Note: the PDK is modified. The flow below ran on ASAP7 with modified .lib files, in which the cells' delays, pin capacitances and power were randomly rescaled. The results are therefore not those of the original ASAP7. The other PDK files (.lef, .gds, wire RC) are unchanged.

===== config.mk =====
export PLATFORM = asap7
export DESIGN_NAME = mem_access_ctrl
export DESIGN_NICKNAME = d
export VERILOG_FILES = /design/src/rtl/mem_access_pkg.sv /design/src/rtl/byte_lane_align.sv /design/src/rtl/mem_access_ctrl.sv
export SDC_FILE = /design/constraint.sdc
export NUM_CORES = 1
export LEC_CHECK = 0
export BUFFER_PORTS_ARGS = -buffer_cell BUFx2_ASAP7_75t_R
export CORE_MARGIN = 1.2
export CORE_UTILIZATION = 30
export CORNER = TC
export DETAILED_ROUTE_END_ITERATION = 8
export PLACE_DENSITY = 0.54
export SYNTH_ARGS = -nofsm -noshare
export SYNTH_HDL_FRONTEND = slang
export SYNTH_SLANG_ARGS = --single-unit
export TC_NLDM_LIB_FILES = /design/modified/asap7sc7p5t_AO_RVT_TT_nldm_211120.lib /design/modified/asap7sc7p5t_INVBUF_RVT_TT_nldm_220122.lib /design/modified/asap7sc7p5t_OA_RVT_TT_nldm_211120.lib /design/modified/asap7sc7p5t_SIMPLE_RVT_TT_nldm_211120.lib /design/modified/asap7sc7p5t_SEQ_RVT_TT_nldm_220123.lib

===== constraint.sdc =====
# times in ps, capacitances in fF
create_clock -name CLK -period 672 [get_ports CLK]
set_clock_uncertainty 5 [all_clocks]
set_input_delay 67.2 -clock CLK [delete_from_list [all_inputs] [get_ports CLK]]
set_output_delay 67.2 -clock CLK [all_outputs]
set_load 3 [all_outputs]

===== src/rtl/mem_access_pkg.sv =====
// Shared encodings for the load/store sequencer: access sizes, FSM states, lane count.
// Also hosts the misalignment predicate used when MISALIGN_TRAP_EN is defined.
package mem_access_pkg;

  localparam int LANES = 4;

  localparam logic [1:0] SZ_BYTE = 2'b00;
  localparam logic [1:0] SZ_HALF = 2'b01;
  localparam logic [1:0] SZ_WORD = 2'b10;

  typedef enum logic [1:0] {
    ST_IDLE   = 2'd0,
    ST_ACCESS = 2'd1,
    ST_WRITE  = 2'd2,
    ST_DONE   = 2'd3
  } state_t;

  // The reserved size 2'b11 behaves as a word, so size[1] alone selects word rules.
  function automatic logic is_misaligned(input logic [1:0] size, input logic [1:0] lane);
    return ((size == SZ_HALF) && lane[0]) || (size[1] && (lane != 2'b00));
  endfunction

endpackage


===== src/rtl/byte_lane_align.sv =====
// Combinational little-endian lane logic: extracts and extends loads, merges sub-word stores.
// Low lane bits that are illegal for the size are dropped, so accesses align down.
module byte_lane_align
  import mem_access_pkg::*;
#(
  parameter int WIDTH = 32
) (
  input  logic [WIDTH-1:0] i_mem_do,
  input  logic [WIDTH-1:0] i_old,
  input  logic [WIDTH-1:0] i_wdata,
  input  logic [1:0]       i_lane,
  input  logic [1:0]       i_size,
  input  logic             i_signed,
  output logic [WIDTH-1:0] o_load,
  output logic [WIDTH-1:0] o_merged
);

  localparam logic [WIDTH-1:0] BYTE_MASK = WIDTH'(8'hFF);
  localparam logic [WIDTH-1:0] HALF_MASK = WIDTH'(16'hFFFF);

  logic [1:0]       w_lane;
  logic [4:0]       w_sh;
  logic [WIDTH-1:0] w_shifted;
  logic [WIDTH-1:0] w_mask;
  logic [WIDTH-1:0] w_data;

  always_comb begin
    w_lane = 2'b00;
    if (i_size == SZ_BYTE)      w_lane = i_lane;
    else if (i_size == SZ_HALF) w_lane = {i_lane[1], 1'b0};
    w_sh      = {w_lane, 3'b000};
    w_shifted = i_mem_do >> w_sh;

    o_load = i_mem_do;
    if (i_size == SZ_BYTE)
      o_load = {{(WIDTH-8){i_signed & w_shifted[7]}}, w_shifted[7:0]};
    else if (i_size == SZ_HALF)
      o_load = {{(WIDTH-16){i_signed & w_shifted[15]}}, w_shifted[15:0]};

    w_mask = '1;
    if (i_size == SZ_BYTE)      w_mask = BYTE_MASK << w_sh;
    else if (i_size == SZ_HALF) w_mask = HALF_MASK << w_sh;
    // Store data is right-justified; upper WDATA bits never reach memory.
    w_data   = i_wdata << w_sh;
    o_merged = (i_old & ~w_mask) | (w_data & w_mask);
  end

endmodule


===== src/rtl/mem_access_ctrl.sv =====
// Byte-addressed load/store sequencer over a word-wide memory; sub-word stores use read-modify-write.
// Optional MISALIGN_TRAP_EN: misaligned requests finish immediately with ERR instead of aligning down.
module mem_access_ctrl
  import mem_access_pkg::*;
#(
  parameter int WIDTH  = 32,
  parameter int ADDR_W = 5
) (
  input  logic              CLK,
  input  logic              RST_N,
  input  logic              REQ,
  input  logic              WR,
  input  logic [1:0]        SIZE,
  input  logic              SIGNED,
  input  logic [ADDR_W+1:0] BADDR,
  input  logic [WIDTH-1:0]  WDATA,
  output logic [WIDTH-1:0]  RDATA,
  output logic              DONE,
  output logic              BUSY,
  output logic              ERR,
  output logic [ADDR_W-1:0] MEM_ADDR,
  output logic [WIDTH-1:0]  MEM_WDI,
  output logic              MEM_WE,
  input  logic [WIDTH-1:0]  MEM_DO
);

  state_t            r_state, w_next;
  logic              r_wr, r_signed;
  logic [1:0]        r_size, r_lane;
  logic [WIDTH-1:0]  r_wdata, r_rdata, r_rmw;
  logic [ADDR_W-1:0] r_mem_addr;
  logic              w_subword, w_trap, w_we;
  logic [WIDTH-1:0]  w_load, w_merged, w_wdi;

  byte_lane_align #(.WIDTH(WIDTH)) u_align (
    .i_mem_do (MEM_DO),
    .i_old    (r_rmw),
    .i_wdata  (r_wdata),
    .i_lane   (r_lane),
    .i_size   (r_size),
    .i_signed (r_signed),
    .o_load   (w_load),
    .o_merged (w_merged)
  );

  assign w_subword = (r_size == SZ_BYTE) || (r_size == SZ_HALF);
`ifdef MISALIGN_TRAP_EN
  assign w_trap = is_misaligned(SIZE, BADDR[1:0]);
`else
  assign w_trap = 1'b0;
`endif

  always_comb begin
    w_next = r_state;
    w_we   = 1'b0;
    w_wdi  = r_rmw;
    case (r_state)
      ST_IDLE:   if (REQ) w_next = w_trap ? ST_DONE : ST_ACCESS;
      ST_ACCESS: begin
        w_next = (r_wr && w_subword) ? ST_WRITE : ST_DONE;
        if (r_wr && !w_subword) begin
          w_we  = 1'b1;
          w_wdi = r_wdata;
        end
      end
      ST_WRITE: begin
        w_next = ST_DONE;
        w_we   = 1'b1;
        w_wdi  = w_merged;
      end
      default:   w_next = ST_IDLE;
    endcase
  end

  always_ff @(posedge CLK) begin
    if (!RST_N) begin
      r_state    <= ST_IDLE;
      r_wr       <= 1'b0;
      r_size     <= SZ_BYTE;
      r_signed   <= 1'b0;
      r_lane     <= 2'b00;
      r_wdata    <= '0;
      r_rdata    <= '0;
      r_rmw      <= '0;
      r_mem_addr <= '0;
    end else begin
      r_state <= w_next;
      if (r_state == ST_IDLE && REQ) begin
        r_wr       <= WR;
        r_size     <= SIZE;
        r_signed   <= SIGNED;
        r_lane     <= BADDR[1:0];
        r_wdata    <= WDATA;
        r_mem_addr <= BADDR[ADDR_W+1:2];
      end
      if (r_state == ST_ACCESS) begin
        if (!r_wr)          r_rdata <= w_load;
        else if (w_subword) r_rmw   <= MEM_DO;
      end
    end
  end

`ifdef MISALIGN_TRAP_EN
  logic r_err;
  always_ff @(posedge CLK) begin
    if (!RST_N)                           r_err <= 1'b0;
    else if (r_state == ST_IDLE && REQ)   r_err <= w_trap;
    else if (r_state == ST_DONE)          r_err <= 1'b0;
  end
  assign ERR = r_err;
`else
  assign ERR = 1'b0;
`endif

  // Gating with RST_N keeps a reset edge from committing a half-finished store.
  assign MEM_WE   = w_we & RST_N;
  assign MEM_WDI  = w_wdi;
  assign RDATA    = r_rdata;
  assign DONE     = (r_state == ST_DONE);
  assign BUSY     = (r_state != ST_IDLE);
  assign MEM_ADDR = r_mem_addr;

endmodule


===== asap7_excerpts/config.mk =====
# Excerpt of asap7/config.mk
# A value set with ?= is a default, which the design's own settings replace.
export DONT_USE_CELLS          = *x1p*_ASAP7* *xp*_ASAP7*
export DONT_USE_CELLS          += SDF* ICG*
export IO_PLACER_H             ?= M4
export IO_PLACER_V             ?= M5
export MIN_ROUTING_LAYER       ?= M2
export MIN_CLK_ROUTING_LAYER   ?= M4
export MAX_ROUTING_LAYER       ?= M7

===== asap7_excerpts/tech.lef =====
# Excerpt of asap7/lef/asap7_tech_1x_201209.lef
LAYER M1
  TYPE ROUTING ;
  DIRECTION VERTICAL ;
  PITCH 0.036 ;
  WIDTH 0.018 ;
END M1
LAYER M2
  TYPE ROUTING ;
  DIRECTION HORIZONTAL ;
  WIDTH 0.018 ;
  PITCH 0.045 0.036 ;
END M2
LAYER M3
  TYPE ROUTING ;
  DIRECTION VERTICAL ;
  PITCH 0.036 ;
  WIDTH 0.018 ;
END M3
LAYER M4
  TYPE ROUTING ;
  DIRECTION HORIZONTAL ;
  PITCH 0.048 ;
  WIDTH 0.024 ;
END M4
LAYER M5
  TYPE ROUTING ;
  DIRECTION VERTICAL ;
  PITCH 0.048 ;
  WIDTH 0.024 ;
END M5
LAYER M6
  TYPE ROUTING ;
  DIRECTION HORIZONTAL ;
  PITCH 0.064 ;
  WIDTH 0.032 ;
END M6
LAYER M7
  TYPE ROUTING ;
  DIRECTION VERTICAL ;
  PITCH 0.064 ;
  WIDTH 0.032 ;
  TYPE ROUTING ;
  DIRECTION VERTICAL ;
END M7
# Excerpt of asap7/lef/asap7sc7p5t_28_R_1x_220121a.lef
SITE asap7sc7p5t
  CLASS CORE ;
  SIZE 0.054 BY 0.270 ;
END asap7sc7p5t

===== asap7_excerpts/setRC.tcl =====
# Excerpt of asap7/setRC.tcl
# Resistance in kohm and capacitance in fF, per um of wire. Final timing uses extracted values instead.
set_layer_rc -layer M2 -resistance 4.62311E-02 -capacitance 1.84542E-01
set_layer_rc -layer M3 -resistance 3.63251E-02 -capacitance 1.53955E-01
set_layer_rc -layer M4 -resistance 2.03083E-02 -capacitance 1.89434E-01
set_layer_rc -layer M5 -resistance 1.93005E-02 -capacitance 1.71593E-01
set_layer_rc -layer M6 -resistance 1.18619E-02 -capacitance 1.76146E-01
set_layer_rc -layer M7 -resistance 1.25311E-02 -capacitance 1.47030E-01
set_wire_rc -signal -resistance 3.23151E-02 -capacitance 1.73323E-01
set_wire_rc -clock -resistance 5.13971E-02 -capacitance 1.44549E-01

===== asap7_excerpts/modified/cells.lib =====
/* modified .lib: these are not the original PDK's values */
/* Excerpt of the modified library that the flow read. Cells: for some kinds of gate, the type with
   the most total area after synthesis (run 1). Some cells of the worst setup path after synthesis
   (run 1) are included. Some of that path's arcs have their delay table, with only the index points
   near the path's slews and loads. Of an arc's conditions, only those that set its delay on the
   path are kept. The other tables are samples, cut to their first index points. All files have the
   units and conditions of the first. Everything else is left out. */
/* /design/modified/asap7sc7p5t_AO_RVT_TT_nldm_211120.lib (modified) */
library (asap7sc7p5t_AO_RVT_TT_nldm_211120) {
  delay_model : table_lookup;
  capacitive_load_unit (1,ff);
  leakage_power_unit : "1pW";
  time_unit : "1ps";
  voltage_unit : "1V";
  input_threshold_pct_fall : 50;
  input_threshold_pct_rise : 50;
  nom_voltage : 0.7;
  output_threshold_pct_fall : 50;
  output_threshold_pct_rise : 50;
  slew_lower_threshold_pct_fall : 10;
  slew_lower_threshold_pct_rise : 10;
  slew_upper_threshold_pct_fall : 90;
  slew_upper_threshold_pct_rise : 90;
  lu_table_template (delay_template_7x7_x1) {
    variable_1 : input_net_transition;
    variable_2 : total_output_net_capacitance;
  }
  cell (AO21x1_ASAP7_75t_R) {
    area : 0.08748;
    leakage_power () {
      value : 87.3598;
    }
    pin (Y) {
      direction : output;
      function : "(A1 * A2) + (B)";
    }
    pin (A1) {
      direction : input;
      capacitance : 0.533784;
    }
    pin (A2) {
      direction : input;
      capacitance : 0.547219;
    }
    pin (B) {
      direction : input;
      capacitance : 0.547908;
    }
  }
  cell (AO221x1_ASAP7_75t_R) {
    area : 0.1458;
    pin (Y) {
      direction : output;
      function : "(A1 * A2) + (B1 * B2) + (C)";
      timing () {
        related_pin : "C";
        timing_sense : positive_unate;
        timing_type : combinational;
        when : "(A1 * !A2 * B1 * !B2)";
        cell_fall (delay_template_7x7_x1) {
          index_1 ("40, 80");
          index_2 ("2.88, 5.76");
          values ( \
            "64.8706, 78.9023", \
            "75.545, 89.9654" \
          );
        }
      }
    }
    pin (A1) {
      direction : input;
      capacitance : 0.453034;
    }
    pin (A2) {
      direction : input;
      capacitance : 0.420102;
    }
    pin (B1) {
      direction : input;
      capacitance : 0.497123;
    }
    pin (B2) {
      direction : input;
      capacitance : 0.465556;
    }
    pin (C) {
      direction : input;
      capacitance : 0.462392;
    }
  }
}
/* /design/modified/asap7sc7p5t_INVBUF_RVT_TT_nldm_220122.lib (modified) */
library (asap7sc7p5t_INVBUF_RVT_TT_nldm_211120) {
  lu_table_template (delay_template_7x7_x1) {
    variable_1 : input_net_transition;
    variable_2 : total_output_net_capacitance;
  }
  cell (BUFx2_ASAP7_75t_R) {
    area : 0.0729;
    leakage_power () {
      value : 192.361;
    }
    pin (Y) {
      direction : output;
      function : "A";
    }
    pin (A) {
      direction : input;
      capacitance : 0.470166;
    }
  }
  cell (BUFx6f_ASAP7_75t_R) {
    area : 0.1458;
    pin (Y) {
      direction : output;
      function : "A";
      timing () {
        related_pin : "A";
        timing_sense : positive_unate;
        timing_type : combinational;
        cell_fall (delay_template_7x7_x1) {
          index_1 ("20, 40, 80");
          index_2 ("5.76, 11.52");
          values ( \
            "23.2441, 26.9742", \
            "29.3063, 33.166", \
            "37.7322, 41.753" \
          );
        }
      }
    }
    pin (A) {
      direction : input;
      capacitance : 1.05853;
    }
  }
  cell (INVx1_ASAP7_75t_R) {
    area : 0.04374;
    leakage_power () {
      value : 48.0893;
    }
    pin (Y) {
      direction : output;
      function : "!A";
    }
    pin (A) {
      direction : input;
      capacitance : 0.576533;
    }
  }
  cell (INVx5_ASAP7_75t_R) {
    area : 0.10206;
    pin (Y) {
      direction : output;
      function : "!A";
      timing () {
        related_pin : "A";
        timing_sense : negative_unate;
        timing_type : combinational;
        cell_fall (delay_template_7x7_x1) {
          index_1 ("40, 80, 160");
          index_2 ("2.88, 5.76");
          values ( \
            "13.2517, 17.8474", \
            "17.1178, 23.4346", \
            "22.0069, 30.7817" \
          );
        }
      }
    }
    pin (A) {
      direction : input;
      capacitance : 2.70397;
    }
  }
}
/* /design/modified/asap7sc7p5t_OA_RVT_TT_nldm_211120.lib (modified) */
library (asap7sc7p5t_OA_RVT_TT_nldm_211120) {
  lu_table_template (delay_template_7x7_x1) {
    variable_1 : input_net_transition;
    variable_2 : total_output_net_capacitance;
  }
  power_lut_template (power_template_7x7_x1) {
    variable_1 : input_transition_time;
    variable_2 : total_output_net_capacitance;
  }
  cell (OA211x2_ASAP7_75t_R) {
    area : 0.11664;
    leakage_power () {
      value : 112.497;
    }
    pin (Y) {
      direction : output;
      function : "(A1 * B * C) + (A2 * B * C)";
      timing () {
        related_pin : "A1";
        timing_sense : positive_unate;
        timing_type : combinational;
        cell_rise (delay_template_7x7_x1) {
          index_1 ("5, 10");
          index_2 ("1.44, 2.88, 5.76");
          values ( \
            "26.3097, 30.4967, 37.4875", \
            "27.7188, 31.9112, 38.8936" \
          );
        }
      }
      internal_power () {
        related_pin : "C";
        when : "(!A1 * A2 * B)";
        rise_power (power_template_7x7_x1) {
          index_1 ("5, 10");
          index_2 ("1.44, 2.88");
          values ( \
            "0.295571, 0.305279", \
            "0.292475, 0.302402" \
          );
        }
      }
    }
    pin (A1) {
      direction : input;
      capacitance : 0.571068;
    }
    pin (A2) {
      direction : input;
      capacitance : 0.604782;
    }
    pin (B) {
      direction : input;
      capacitance : 0.46076;
    }
    pin (C) {
      direction : input;
      capacitance : 0.473211;
    }
  }
}
/* /design/modified/asap7sc7p5t_SIMPLE_RVT_TT_nldm_211120.lib (modified) */
library (asap7sc7p5t_SIMPLE_RVT_TT_nldm_211120) {
  lu_table_template (delay_template_7x7_x1) {
    variable_1 : input_net_transition;
    variable_2 : total_output_net_capacitance;
  }
  power_lut_template (power_template_7x7_x1) {
    variable_1 : input_transition_time;
    variable_2 : total_output_net_capacitance;
  }
  cell (AND2x2_ASAP7_75t_R) {
    area : 0.08748;
    leakage_power () {
      value : 118.331;
    }
    pin (Y) {
      direction : output;
      function : "(A * B)";
      timing () {
        related_pin : "A";
        timing_sense : positive_unate;
        timing_type : combinational;
        cell_rise (delay_template_7x7_x1) {
          index_1 ("5, 10, 20");
          index_2 ("1.44, 2.88");
          values ( \
            "20.7989, 24.6342", \
            "22.0954, 25.9191", \
            "24.5663, 28.3835" \
          );
        }
      }
    }
    pin (A) {
      direction : input;
      capacitance : 0.521992;
    }
    pin (B) {
      direction : input;
      capacitance : 0.568428;
    }
  }
  cell (NAND2x1_ASAP7_75t_R) {
    area : 0.08748;
    leakage_power () {
      value : 128.642;
    }
    pin (Y) {
      direction : output;
      function : "(!A) + (!B)";
      timing () {
        related_pin : "A";
        timing_sense : negative_unate;
        timing_type : combinational;
        cell_rise (delay_template_7x7_x1) {
          index_1 ("5, 10");
          index_2 ("0.72, 1.44");
          values ( \
            "17.4335, 22.4134", \
            "20.3154, 25.4587" \
          );
        }
      }
      internal_power () {
        related_pin : "B";
        rise_power (power_template_7x7_x1) {
          index_1 ("5, 10, 20");
          index_2 ("0.72, 1.44");
          values ( \
            "0.269514, 0.280235", \
            "0.258911, 0.267311", \
            "0.248422, 0.254813" \
          );
        }
      }
    }
    pin (A) {
      direction : input;
      capacitance : 0.871361;
    }
    pin (B) {
      direction : input;
      capacitance : 0.871491;
    }
  }
  cell (NOR2x1_ASAP7_75t_R) {
    area : 0.08748;
    leakage_power () {
      value : 109.964;
    }
    pin (Y) {
      direction : output;
      function : "(!A * !B)";
      timing () {
        related_pin : "B";
        timing_sense : negative_unate;
        timing_type : combinational;
        cell_fall (delay_template_7x7_x1) {
          index_1 ("80, 160");
          index_2 ("0.72, 1.44, 2.88");
          values ( \
            "38.7617, 49.8442, 67.4004", \
            "51.7924, 66.9147, 90.8001" \
          );
        }
      }
    }
    pin (A) {
      direction : input;
      capacitance : 0.831129;
    }
    pin (B) {
      direction : input;
      capacitance : 0.844259;
    }
  }
  cell (OR3x1_ASAP7_75t_R) {
    area : 0.08748;
    leakage_power () {
      value : 85.9443;
    }
    pin (Y) {
      direction : output;
      function : "(A) + (B) + (C)";
    }
    pin (A) {
      direction : input;
      capacitance : 0.65066;
    }
    pin (B) {
      direction : input;
      capacitance : 0.608368;
    }
    pin (C) {
      direction : input;
      capacitance : 0.608683;
    }
  }
  cell (OR4x1_ASAP7_75t_R) {
    area : 0.10206;
    pin (Y) {
      direction : output;
      function : "(A) + (B) + (C) + (D)";
      timing () {
        related_pin : "C";
        timing_sense : positive_unate;
        timing_type : combinational;
        cell_fall (delay_template_7x7_x1) {
          index_1 ("20, 40");
          index_2 ("0.72, 1.44");
          values ( \
            "64.0317, 70.7325", \
            "70.3593, 77.0387" \
          );
        }
      }
    }
    pin (A) {
      direction : input;
      capacitance : 0.655793;
    }
    pin (B) {
      direction : input;
      capacitance : 0.60704;
    }
    pin (C) {
      direction : input;
      capacitance : 0.602555;
    }
    pin (D) {
      direction : input;
      capacitance : 0.623955;
    }
  }
  cell (TIELOx1_ASAP7_75t_R) {
    area : 0.04374;
    leakage_power () {
      value : 1.40725;
    }
    pin (L) {
      direction : output;
      function : "0";
    }
  }
}
/* /design/modified/asap7sc7p5t_SEQ_RVT_TT_nldm_220123.lib (modified) */
library (asap7sc7p5t_SEQ_RVT_TT_nldm_220123) {
  lu_table_template (delay_template_7x7) {
    variable_1 : input_net_transition;
    variable_2 : total_output_net_capacitance;
  }
  power_lut_template (passive_power_template_7x1) {
    variable_1 : input_transition_time;
  }
  cell (DFFHQNx1_ASAP7_75t_R) {
    area : 0.2916;
    leakage_power () {
      value : 181.492;
    }
    pin (QN) {
      direction : output;
      function : "IQN";
      timing () {
        related_pin : "CLK";
        timing_sense : non_unate;
        timing_type : rising_edge;
        cell_rise (delay_template_7x7) {
          index_1 ("5, 10");
          index_2 ("5.76, 11.52");
          values ( \
            "100.743, 133.359", \
            "103.132, 135.748" \
          );
        }
      }
    }
    pin (CLK) {
      direction : input;
      capacitance : 0.427262;
      internal_power () {
        when : "(!D * !QN)";
        fall_power (passive_power_template_7x1) {
          index_1 ("5, 10, 20");
          values ( \
            "0.987, 0.981097, 0.97095" \
          );
        }
      }
    }
    pin (D) {
      direction : input;
      capacitance : 0.50294;
    }
    ff (IQN,IQNN) {
      clocked_on : "CLK";
      next_state : "!D";
    }
  }
}

Results with the modified .lib:
The excerpt's cells in the synthesized netlist (run 1)
- instances and area (library cell ; count ; area of all instances (µm²)):
    DFFHQNx1 ; 109 ; 31.784
    OA211x2 ; 91 ; 10.614
    NAND2x1 ; 85 ; 7.436
    BUFx2 ; 58 ; 4.228
    AO21x1 ; 42 ; 3.674
    INVx1 ; 77 ; 3.368
    AO221x1 ; 20 ; 2.916
    AND2x2 ; 20 ; 1.750
    NOR2x1 ; 11 ; 0.962
    OR3x1 ; 11 ; 0.962
    OR4x1 ; 2 ; 0.204
    BUFx6f ; 1 ; 0.146
    INVx5 ; 1 ; 0.102
    TIELOx1 ; 1 ; 0.044
    other types (14) ; 144 ; 18.677
    all cells ; 673 ; 86.868

Worst setup path after synthesis (run 1), arc by arc
No wires, ideal clock.
- path kind: reg2out
- clock arrival at the launching flip-flop: 0.0 ps
- arcs (library cell ; timing arc ; transitions ; slew at the input (ps) ; fanout ; load capacitance (fF) ; cell delay (ps)):
    DFFHQNx1 ; CLK to QN ; rise to rise ; 0.0 ; 6 ; 6.09 ; 100.2
    INVx5 ; A to Y ; rise to fall ; 87.6 ; 8 ; 4.85 ; 22.1
    OR4x1 ; C to Y ; fall to fall ; 26.3 ; 1 ; 1.06 ; 69.2
    BUFx6f ; A to Y ; fall to fall ; 28.3 ; 9 ; 9.51 ; 28.2
    AOI21x1 ; A1 to Y ; fall to rise ; 15.7 ; 8 ; 7.65 ; 54.6
    NOR2x1 ; B to Y ; rise to fall ; 99.8 ; 1 ; 0.46 ; 37.7
    AO221x1 ; C to Y ; fall to fall ; 41.7 ; 1 ; 3.00 ; 65.9
- data arrival time: 377.8 ps
- data required time: 599.8 ps
- path slack: 222.0 ps

Results with the modified .lib:
==> impl_metrics.ini, run 1 <==
[status]
status = finished clean

[global_route]
grt_use_total_pct = 7.699
grt_max_degree = 87
grt_pass1_wl_mm = 3.592
grt_pass1_vias = 6004
overflow = 0

[pwr]
ir_worst_vdd_uv = 1468
p_int_uw = 526.0
pwr-share-comb_pct = 29.0
clkPwrFrac_pct = 14.7
power_leakage_uw = 0.08190
p_sw_uw = 179.5
sequentialPowerShare_pct = 56.4
p_per_area_nw_per_um2 = 7057
p_total_uw = 705.6
p_sw_share_pct = 25.44

[final_layout]
n_antenna_cell = 0
area_delta_synth_final_pct = 15.11
nets = 862
layout-drive-gt1-share_pct = 48.04
final_util_pct = 35.23

[floorplan]
io_pins = 151
fp.dieH_um = 19.42
core_area_um2 = 283.8
start_util_pct = 30.60
dieArea_um2 = 377.0
fp-row-count = 62
die_x_um = 19.42

[synthesis]
yosysSeqAreaShare_pct = 36.59
yosys.area.top_type = DFFHQNx1
ys_top_cells_by_area = DFFHQNx1 37%, OA211x2 12%, NAND2x1 8.6%, OA21x2 6.5%, OA31x2 6.0%
synth-seq-cells = 109
yosysWarnings = 1
syn_area_per_cell_um2 = 0.1291
syn_inst = 673
synth.net_count = 751
synthDominantCellAreaShare_pct = 36.59
syn_area_um2 = 86.87
synth.distinct_cells = 28

[setup_path]
cp-endpoint = MEM_WDI[4]
crit_type = flop to primary output
r2r-start = r_lane[1]$_SDFFE_PN0P_
r2r_cells = 7
ff2ff_setup_slack_ps = 221
required_ps = 600
cp.arrival_ps = 508
worstPathMaxFanout = 14
crit_start = r_state[0]$_SDFFE_PN0P_
rr_endpoint = RDATA[17]$_SDFFE_PN0P_
worstSetupStartpointType = flop
cp-end-kind = primary output

[routing]
detail-route-antenna-nets = 0
routedWlPerCell_um = 2.710
drt-pass1-iter-count = 4
initialDrtViolationCount = 203
dr_wl_m4_um = 276
wl_m3_mm = 1.034
wl_m2_mm = 1.066
viasPerCell = 7.473
routed-via-count = 6823
wirelength_mm = 2.474
drc_errors = 0

[sta]
setup_ws_ps = 91.31
setup_viol = 0
tns_ps = 0
final.min_clock_period_ps = 580.7
slew_violations = 0
max_slew.worst_pin.slew_ps = 204.2
relSlewSlack_pct = 36.18
holdWs_ps = 13.79
rsz0062_at_grt = no
finalCritPeriodShare_pct = 86.41
final_hold_viol_count = 0
fmax_ghz = 1.722

[clock_network]
cts_root_buffer = BUFx4
cts_num_sinks = 109
clk_latency_ps = 68
clk_path_buf_depth = 2
tritoncts = built
h-tree-depth = 3
cts_buffers = 9
hold_buffers = 0
cts_resized = 0
path_clk_slew_ps = 34
postCtsSetupRepairBufs = 0

[flow_run]
maxCapViolCount = 0

[placement]
hpwl_mm = 1.824
gp_congestion = 0.5750
dp_worst_setup_slack_ps = 175.3
io_buffers = 149

[min_path]
hp-class = primary input to flop
## worst min path at each step
stage / start / to / slack (ps) / cells past startpoint
finish: WDATA[26] / r_wdata[26]$_SDFFE_PN0P_ / 14 / 2
global route: WDATA[26] / r_wdata[26]$_SDFFE_PN0P_ / 8 / 2
CTS: WDATA[27] / r_wdata[27]$_SDFFE_PN0P_ / 11 / 2
detailed placement: RDATA[7]$_SDFFE_PN0P_ / RDATA[7]$_SDFFE_PN0P_ / 87 / 2
global placement: RDATA[7]$_SDFFE_PN0P_ / RDATA[7]$_SDFFE_PN0P_ / 88 / 2
floorplan: MEM_DO[0] / r_rmw[0]$_SDFFE_PN0P_ / 79 / 1
## metal layers
| metal | part of all wire [%] | GRT usage [%] | vias to the layer above |
|---|---|---|---|
| M6 | 0 | 0 | 0 |
| M1 | - | - | 2609 |
| M7 | 0 | 0 | - |
| M3 | 42 | 13.08 | 429 |
| M2 | 43 | 18.85 | 3709 |
| M4 | 11 | 3.645 | 76 |
| M5 | 3.9 | 2.387 | 0 |
## synth_stat cells
library cell,count
OAI22x1,3
INVx5,1
OA222x2,8
OR2x2,1
OA211x2,91
BUFx3,2
OAI21x1,3
OR4x1,2
OA21x2,55
OR3x1,11
AND4x1,2
NOR2x2,1
NOR2x1,11
AND2x2,20
AND5x1,1
OA31x2,24
AO21x1,42
INVx1,77
AND3x1,15
AO22x1,14
TIELOx1,1
AO221x1,20
BUFx2,58
DFFHQNx1,109
AOI21x1,14
BUFx6f,1
NAND2x1,85
BUFx4f,1
## registers in the layout, summed over array words and instances (netlist names)
register	cells
MEM_ADDR	5
RDATA	32
r_lane	2
r_rmw	32
r_signed	1
r_size	2
r_state	2
r_wdata	32
r_wr	1
## logic make-up (layout without fill, tap and decap cells)
logic type	after synthesis	in the layout	share of synthesized area, %
compound gates	274	274	38.82
simple gates	149	149	15.17
buf+inv	140	256	9.366
flops	109	109	36.59
other cells	1	1	0.05035
## power groups by stage
stage	clock, µW	combinational [µW]	sequential, µW
3_5_place_dp	0	204	413
5_1_grt	111	213	399
6_report	104	204	398
4_1_cts	106	205	398
3_3_place_gp	0	204	413
2_1_floorplan	0	168	409
## layout make-up
type | count | area [µm²]
tap | 124 | 3.616
sequential | 109 | 31.78
clock inverter | 7 | 1.196
tie | 1 | 0.04374
timing repair buffer | 162 | 12.06
multi-input combinational | 423 | 46.90
fill | 1441 | 183.9
clock buffer | 9 | 0.9185
inverter | 78 | 3.470
## worst max-delay path: stages (launching register included)
cell and delay (ps):
DFFHQNx1 123, INVx1 40, AND4x1 85, AOI21x1 85
NAND2x1 48, OA21x2 29, BUFx2 24
## cells in the final DEF, fill, tap and decap left out, types with 12 or more instances in the layout
cell type	netlist	layout
OA31x2	24	24
AND2x2	20	20
NAND2x1	85	85
AO221x1	20	20
BUFx2	58	149
INVx1	77	77
AO21x1	42	42
OA21x2	55	55
OA211x2	91	91
AND3x1	15	15
AOI21x1	14	14
BUFx3	2	12
DFFHQNx1	109	109
AO22x1	14	14
## metrics by stage
| step | instance area, µm² | instances |
|---|---|---|
| 2_1_floorplan | 86.87 | 673 |
| 3_3_place_gp | 97.88 | 897 |
| 3_5_place_dp | 97.88 | 897 |
| 4_1_cts | 99.99 | 913 |
| 5_1_grt | 99.99 | 913 |
| 6_report | 99.99 | 913 |
No activity file was read; power rests on OpenSTA's default activity.
==> inputs of run 2 (changes only) <==
--- a/config.mk
+++ b/config.mk
@@ -10,8 +10,11 @@
 export CORE_UTILIZATION = 30
 export CORNER = TC
 export DETAILED_ROUTE_END_ITERATION = 8
+export MAX_ROUTING_LAYER = M5
 export PLACE_DENSITY = 0.54
 export SYNTH_ARGS = -nofsm -noshare
 export SYNTH_HDL_FRONTEND = slang
+export SYNTH_HIERARCHICAL = 1
+export SYNTH_MINIMUM_KEEP_SIZE = 0
 export SYNTH_SLANG_ARGS = --single-unit
 export TC_NLDM_LIB_FILES = /design/modified/asap7sc7p5t_AO_RVT_TT_nldm_211120.lib /design/modified/asap7sc7p5t_INVBUF_RVT_TT_nldm_220122.lib /design/modified/asap7sc7p5t_OA_RVT_TT_nldm_211120.lib /design/modified/asap7sc7p5t_SIMPLE_RVT_TT_nldm_211120.lib /design/modified/asap7sc7p5t_SEQ_RVT_TT_nldm_220123.lib
Results with the modified .lib:
==> impl_metrics.ini, run 2 <==
[global_route]
grt_pass1_wl_mm = 3.909
grt_max_degree = 76
grt_pass1_vias = 6831
grt_use_total_pct = 10.61
overflow = 0

[final_layout]
nets = 957
layout-drive-gt1-share_pct = 42.87
n_antenna_cell = 0
area_delta_synth_final_pct = 13.74
nFillCells = 1540
mostFrequentLayoutCells = 149 x BUFx2, 117 x OA211x2, 113 x INVx1, 109 x DFFHQNx1, 93 x NAND2x1
layout_commonest_cell = BUFx2

[synthesis]
yosysMostFrequentCell = OA211x2
synthDominantCellAreaShare_pct = 34.67
yosys.area.top_type = DFFHQNx1
synth_common_cells = 117 x OA211x2, 113 x INVx1, 109 x DFFHQNx1
yosysWarnings = 33
synth.net_count = 846
syn_inst = 768
syn_area_um2 = 91.66
ys_top_cells_by_area = DFFHQNx1 35%, OA211x2 15%, NAND2x1 8.9%, AO221x1 7.5%, INVx1 5.4%
async_flop_share_pct = 0
synth.distinct_cells = 26
synthFlopType = DFFHQNx1
syn_area_per_cell_um2 = 0.1194
synth-seq-cells = 109
yosysSeqAreaShare_pct = 34.67

[setup_path]
cp-end-kind = primary output
r2r_cells = 10
required_ps = 600
crit_type = flop to primary output
cp.arrival_ps = 535
worstSetupStartpointType = flop
worstPathMaxFanout = 18

[routing]
routedWlPerCell_um = 2.675
initialDrtViolationCount = 330
drc_errors = 0
drt-pass1-iter-count = 4
routed-via-count = 7494
top_layer_used = M5
wl_m3_mm = 1.254
viasPerCell = 7.405
wirelength_mm = 2.707
wl_m2_mm = 1.076
detail-route-antenna-nets = 0
dr_wl_m4_um = 232

[sta]
final_hold_viol_count = 0
finalCritPeriodShare_pct = 90.30
setup_viol = 0
slew_violations = 0
relSlewSlack_pct = 21.54
max_slew.worst_pin.slew_ps = 251.1
tns_ps = 0
final.min_clock_period_ps = 606.8
setup_ws_ps = 65.21
rsz0062_at_grt = no
fmax_ghz = 1.648

[clock_network]
h-tree-depth = 3
clk_latency_ps = 68
cts_num_sinks = 109
hold_buffers = 0
cts_root_buffer = BUFx4
clk_path_buf_depth = 2
tritoncts = built
cts_buffers = 9
path_clk_slew_ps = 34

[floorplan]
dieArea_um2 = 395.2
io_pins = 151
fp-row-count = 64
core_area_um2 = 300.5
die_x_um = 19.88
start_util_pct = 30.51
fp.dieH_um = 19.88

[placement]
dp_worst_setup_slack_ps = 70.55
gp_congestion = 0.6013
hpwl_mm = 1.950
io_buffers = 149

[flow_run]
maxCapViolCount = 0

[min_path]
hp-class = primary input to flop
hold_depth = 2

[pwr]
p_per_area_nw_per_um2 = 6997
sequentialPowerShare_pct = 54.3
power_leakage_uw = 0.08853
ir_worst_vdd_uv = 1199
p_int_uw = 540.3
p_sw_share_pct = 25.93
p_sw_uw = 189.1
clkPwrFrac_pct = 13.7
pwr-share-comb_pct = 32.0

[status]
status = finished clean
==> run 2: cell types whose count changed after synthesis, moves of 15 or more <==
cell and change:
AND2x2 -15, AND3x1 +19, AO221x1 +27, INVx1 +36
NOR2x1 +24, OA211x2 +26, OA21x2 -24, OA31x2 -24
OR2x2 +33
==> run 2: cell type report <==
type | instances | area [µm²] | area share [%]
multi-input cells | 475 | 49.15 | 47.14
clock buffers | 9 | 0.9185 | 0.8810
flip-flops and latches | 109 | 31.78 | 30.49
well taps | 128 | 3.732 | 3.580
repair buffers | 169 | 12.73 | 12.21
clock inverters | 7 | 0.9040 | 0.8670
inverters | 114 | 5.001 | 4.797
tie cells | 1 | 0.04374 | 0.04195
==> run 2: critical path: stages (launching register included) <==
cell	delay (ps)
DFFHQNx1	83
INVx1	45
NOR2x2	38
BUFx3	39
NAND2x2	41
BUFx6f	31
NAND2x2	20
BUFx6f	25
OA21x2	26
AO22x1	33
AO221x1	45
BUFx2	28
==> run 2: path summary, 6_finish.rpt <==
check	from	end	slack (ps)
worst min-delay path	BADDR[4]	MEM_ADDR[2]$_SDFFE_PN0P_	12
worst max register to register	r_size[1]$_SDFFE_PN0P_	RDATA[17]$_SDFFE_PN0P_	143
worst max-delay path	r_size[0]$_SDFFE_PN0P_	MEM_WDI[31]	65
worst min register to register	RDATA[25]$_SDFFE_PN0P_	RDATA[25]$_SDFFE_PN0P_	87
==> run 2: power groups by stage <==
| stage | registers (µW) | logic, µW | clock network, µW |
|---|---|---|---|
| after floorplan | 408 | 194 | 0 |
| after global placement | 411 | 231 | 0 |
| after detailed placement | 411 | 231 | 0 |
| after CTS | 396 | 233 | 102 |
| after global routing | 397 | 244 | 108 |
| final | 396 | 234 | 100 |
==> run 2: per-layer routing <==
layer	global-route usage, %	vias up
M1	-	2869
M7	-	-
M5	2.832	0
M6	-	0
M3	15.75	448
M2	18.64	4051
M4	2.617	126
==> run 2: cell families after synthesis <==
family / share of synthesized area, %
compound gates: 32.35
other cells: 0.04772
flops: 34.67
buf+inv: 11.66
simple gates: 21.27
==> run 2: metrics by stage <==
step / area, µm² / power, µW / instances / hold slack (ps) / utilization [%]
floorplan: 91.66 / 602.4 / 768 / 78.52 / -
global placement: 101.9 / 642.0 / 991 / 87.41 / 33.91
detailed placement: 101.9 / 641.8 / 991 / 86.94 / 33.91
CTS: 104.0 / 731.9 / 1010 / 9.740 / 34.62
global route: 104.3 / 749.2 / 1012 / 4.908 / 34.70
finish: 104.3 / 729.5 / 1012 / 11.73 / 34.70
==> run 2: timing repair <==
item | CTS | global route
resized for setup | 0 | 0
setup buffers | 3 | 2
endpoints found under the hold margin | 0 | 0
endpoints found under the setup margin | 9 | 6
pin swaps | 1 | 1
==> inputs of run 3 (changes only) <==
--- a/config.mk
+++ b/config.mk
@@ -11,10 +11,7 @@
 export CORNER = TC
 export DETAILED_ROUTE_END_ITERATION = 8
 export MAX_ROUTING_LAYER = M5
-export PLACE_DENSITY = 0.54
 export SYNTH_ARGS = -nofsm -noshare
 export SYNTH_HDL_FRONTEND = slang
-export SYNTH_HIERARCHICAL = 1
-export SYNTH_MINIMUM_KEEP_SIZE = 0
 export SYNTH_SLANG_ARGS = --single-unit
 export TC_NLDM_LIB_FILES = /design/modified/asap7sc7p5t_AO_RVT_TT_nldm_211120.lib /design/modified/asap7sc7p5t_INVBUF_RVT_TT_nldm_220122.lib /design/modified/asap7sc7p5t_OA_RVT_TT_nldm_211120.lib /design/modified/asap7sc7p5t_SIMPLE_RVT_TT_nldm_211120.lib /design/modified/asap7sc7p5t_SEQ_RVT_TT_nldm_220123.lib
Results with the modified .lib:
==> impl_metrics.ini, run 3 (synthesis gave the netlist of run 1 again) <==
[final_layout]
mostFrequentLayoutCells = 149 x BUFx2, 109 x DFFHQNx1, 91 x OA211x2, 85 x NAND2x1, 77 x INVx1
area_delta_synth_final_pct = 15.51
n_antenna_cell = 0
layout-drive-gt1-share_pct = 47.90
nets = 860
final_area_um2 = 100.3
layout_commonest_cell = BUFx2

[setup_path]
path_cells = INVx5, OR4x1, AOI21x1, NOR2x1, AO221x1, BUFx2
cpPeakStageDelay_ps = 131
worstSetupStartpointType = flop
worstPathMaxFanout = 9
critPathBufInv = 2
required_ps = 600
critical_path.top_delay_family = simple AND/OR/NAND/NOR gates
cp.arrival_ps = 577
crit_type = flop to primary output
cp-end-kind = primary output
crit_slowest_cell = OR4x1

[routing]
initialDrtViolationCount = 147
viasPerCell = 7.461
drc_errors = 0
routedWlPerCell_um = 2.670
wirelength_mm = 2.432
drt-pass1-iter-count = 4
detail-route-antenna-nets = 0
routed-via-count = 6797

[pwr]
clkPwrFrac_pct = 15.1
p_sw_uw = 181.6
sequentialPowerShare_pct = 56.1
ir_worst_vdd_uv = 1358
power_leakage_uw = 0.08175
p_sw_share_pct = 25.63
p_per_area_nw_per_um2 = 7060
p_int_uw = 526.8
pwr-share-comb_pct = 28.8

[floorplan]
dieArea_um2 = 377.0
die_x_um = 19.42
fp.dieH_um = 19.42
start_util_pct = 30.60
core_area_um2 = 283.8
io_pins = 151
fp-row-count = 62

[min_path]
hp-class = primary input to flop

[status]
status = finished clean

[sta]
final.min_clock_period_ps = 649.4
relSlewSlack_pct = 25.66
finalCritPeriodShare_pct = 96.63
setup_viol = 0
fmax_ghz = 1.540
tns_ps = 0
max_slew.worst_pin.slew_ps = 237.9
final_hold_viol_count = 0
slew_violations = 0
holdWs_ps = 12.16
setup_ws_ps = 22.61
rsz0062_at_grt = no

[global_route]
grt_pass1_vias = 5936
grt_max_degree = 66
grt_pass1_wl_mm = 3.528
grt_use_total_pct = 9.775
overflow = 0

[clock_network]
cts_num_sinks = 109
cts_buffers = 9
cts_root_buffer = BUFx4
clk_latency_ps = 70
postCtsSetupRepairBufs = 0
cts_resized = 0
hold_buffers = 0
h-tree-depth = 3
clk_path_buf_depth = 2
tritoncts = built
path_clk_slew_ps = 34

[placement]
hpwl_mm = 1.809
gp_congestion = 0.6240
dpl_cell_area_um2 = 97.76
io_buffers = 149
dp_worst_setup_slack_ps = 113.2

[flow_run]
maxCapViolCount = 0
run 3: routing by layer:
layer | routed length (µm) | track usage, %
M2 | 1084 | 19.01
M3 | 1059 | 13.36
M4 | 200 | 2.321
M5 | 87 | 2.143
M6 | 0 | -
M7 | 0 | -
run 3: area by class of cell:
type,instances,area [µm²]
clock buffer,9,0.9185
sequential,109,31.78
tie,1,0.04374
inverter,78,3.470
fill,1349,183.5
timing repair buffer,160,11.94
multi-input combinational,423,46.90
tap,124,3.616
clock inverter,7,1.662
run 3: per-stage QoR:
step | cells | util [%] | total power (µW)
after floorplan | 673 | - | 577.2
after detailed placement | 895 | 34.44 | 616.0
final | 911 | 35.35 | 708.4
after global routing | 911 | 35.35 | 724.3
after global placement | 895 | 34.44 | 616.1
after CTS | 911 | 35.35 | 710.8
run 3: final timing paths:
check                          start  slack [ps]                  endpoint  cells after the start
min                        WDATA[26]          12  r_wdata[26]$_SDFFE_PN0P_                      2
min reg2reg    RDATA[7]$_SDFFE_PN0P_          87     RDATA[7]$_SDFFE_PN0P_                      2
max reg2reg   r_size[1]$_SDFFE_PN0P_         180     r_rmw[4]$_SDFFE_PN0P_                      6
max          r_state[1]$_SDFFE_PN0P_          23               MEM_WDI[25]                      6
run 3: power by group through the flow:
stage	combinational [µW]	clock [µW]	sequential [µW]
floorplan	168	0	409
global placement	203	0	413
detailed placement	204	0	412
CTS	204	109	398
global route	212	113	399
finish	204	107	398
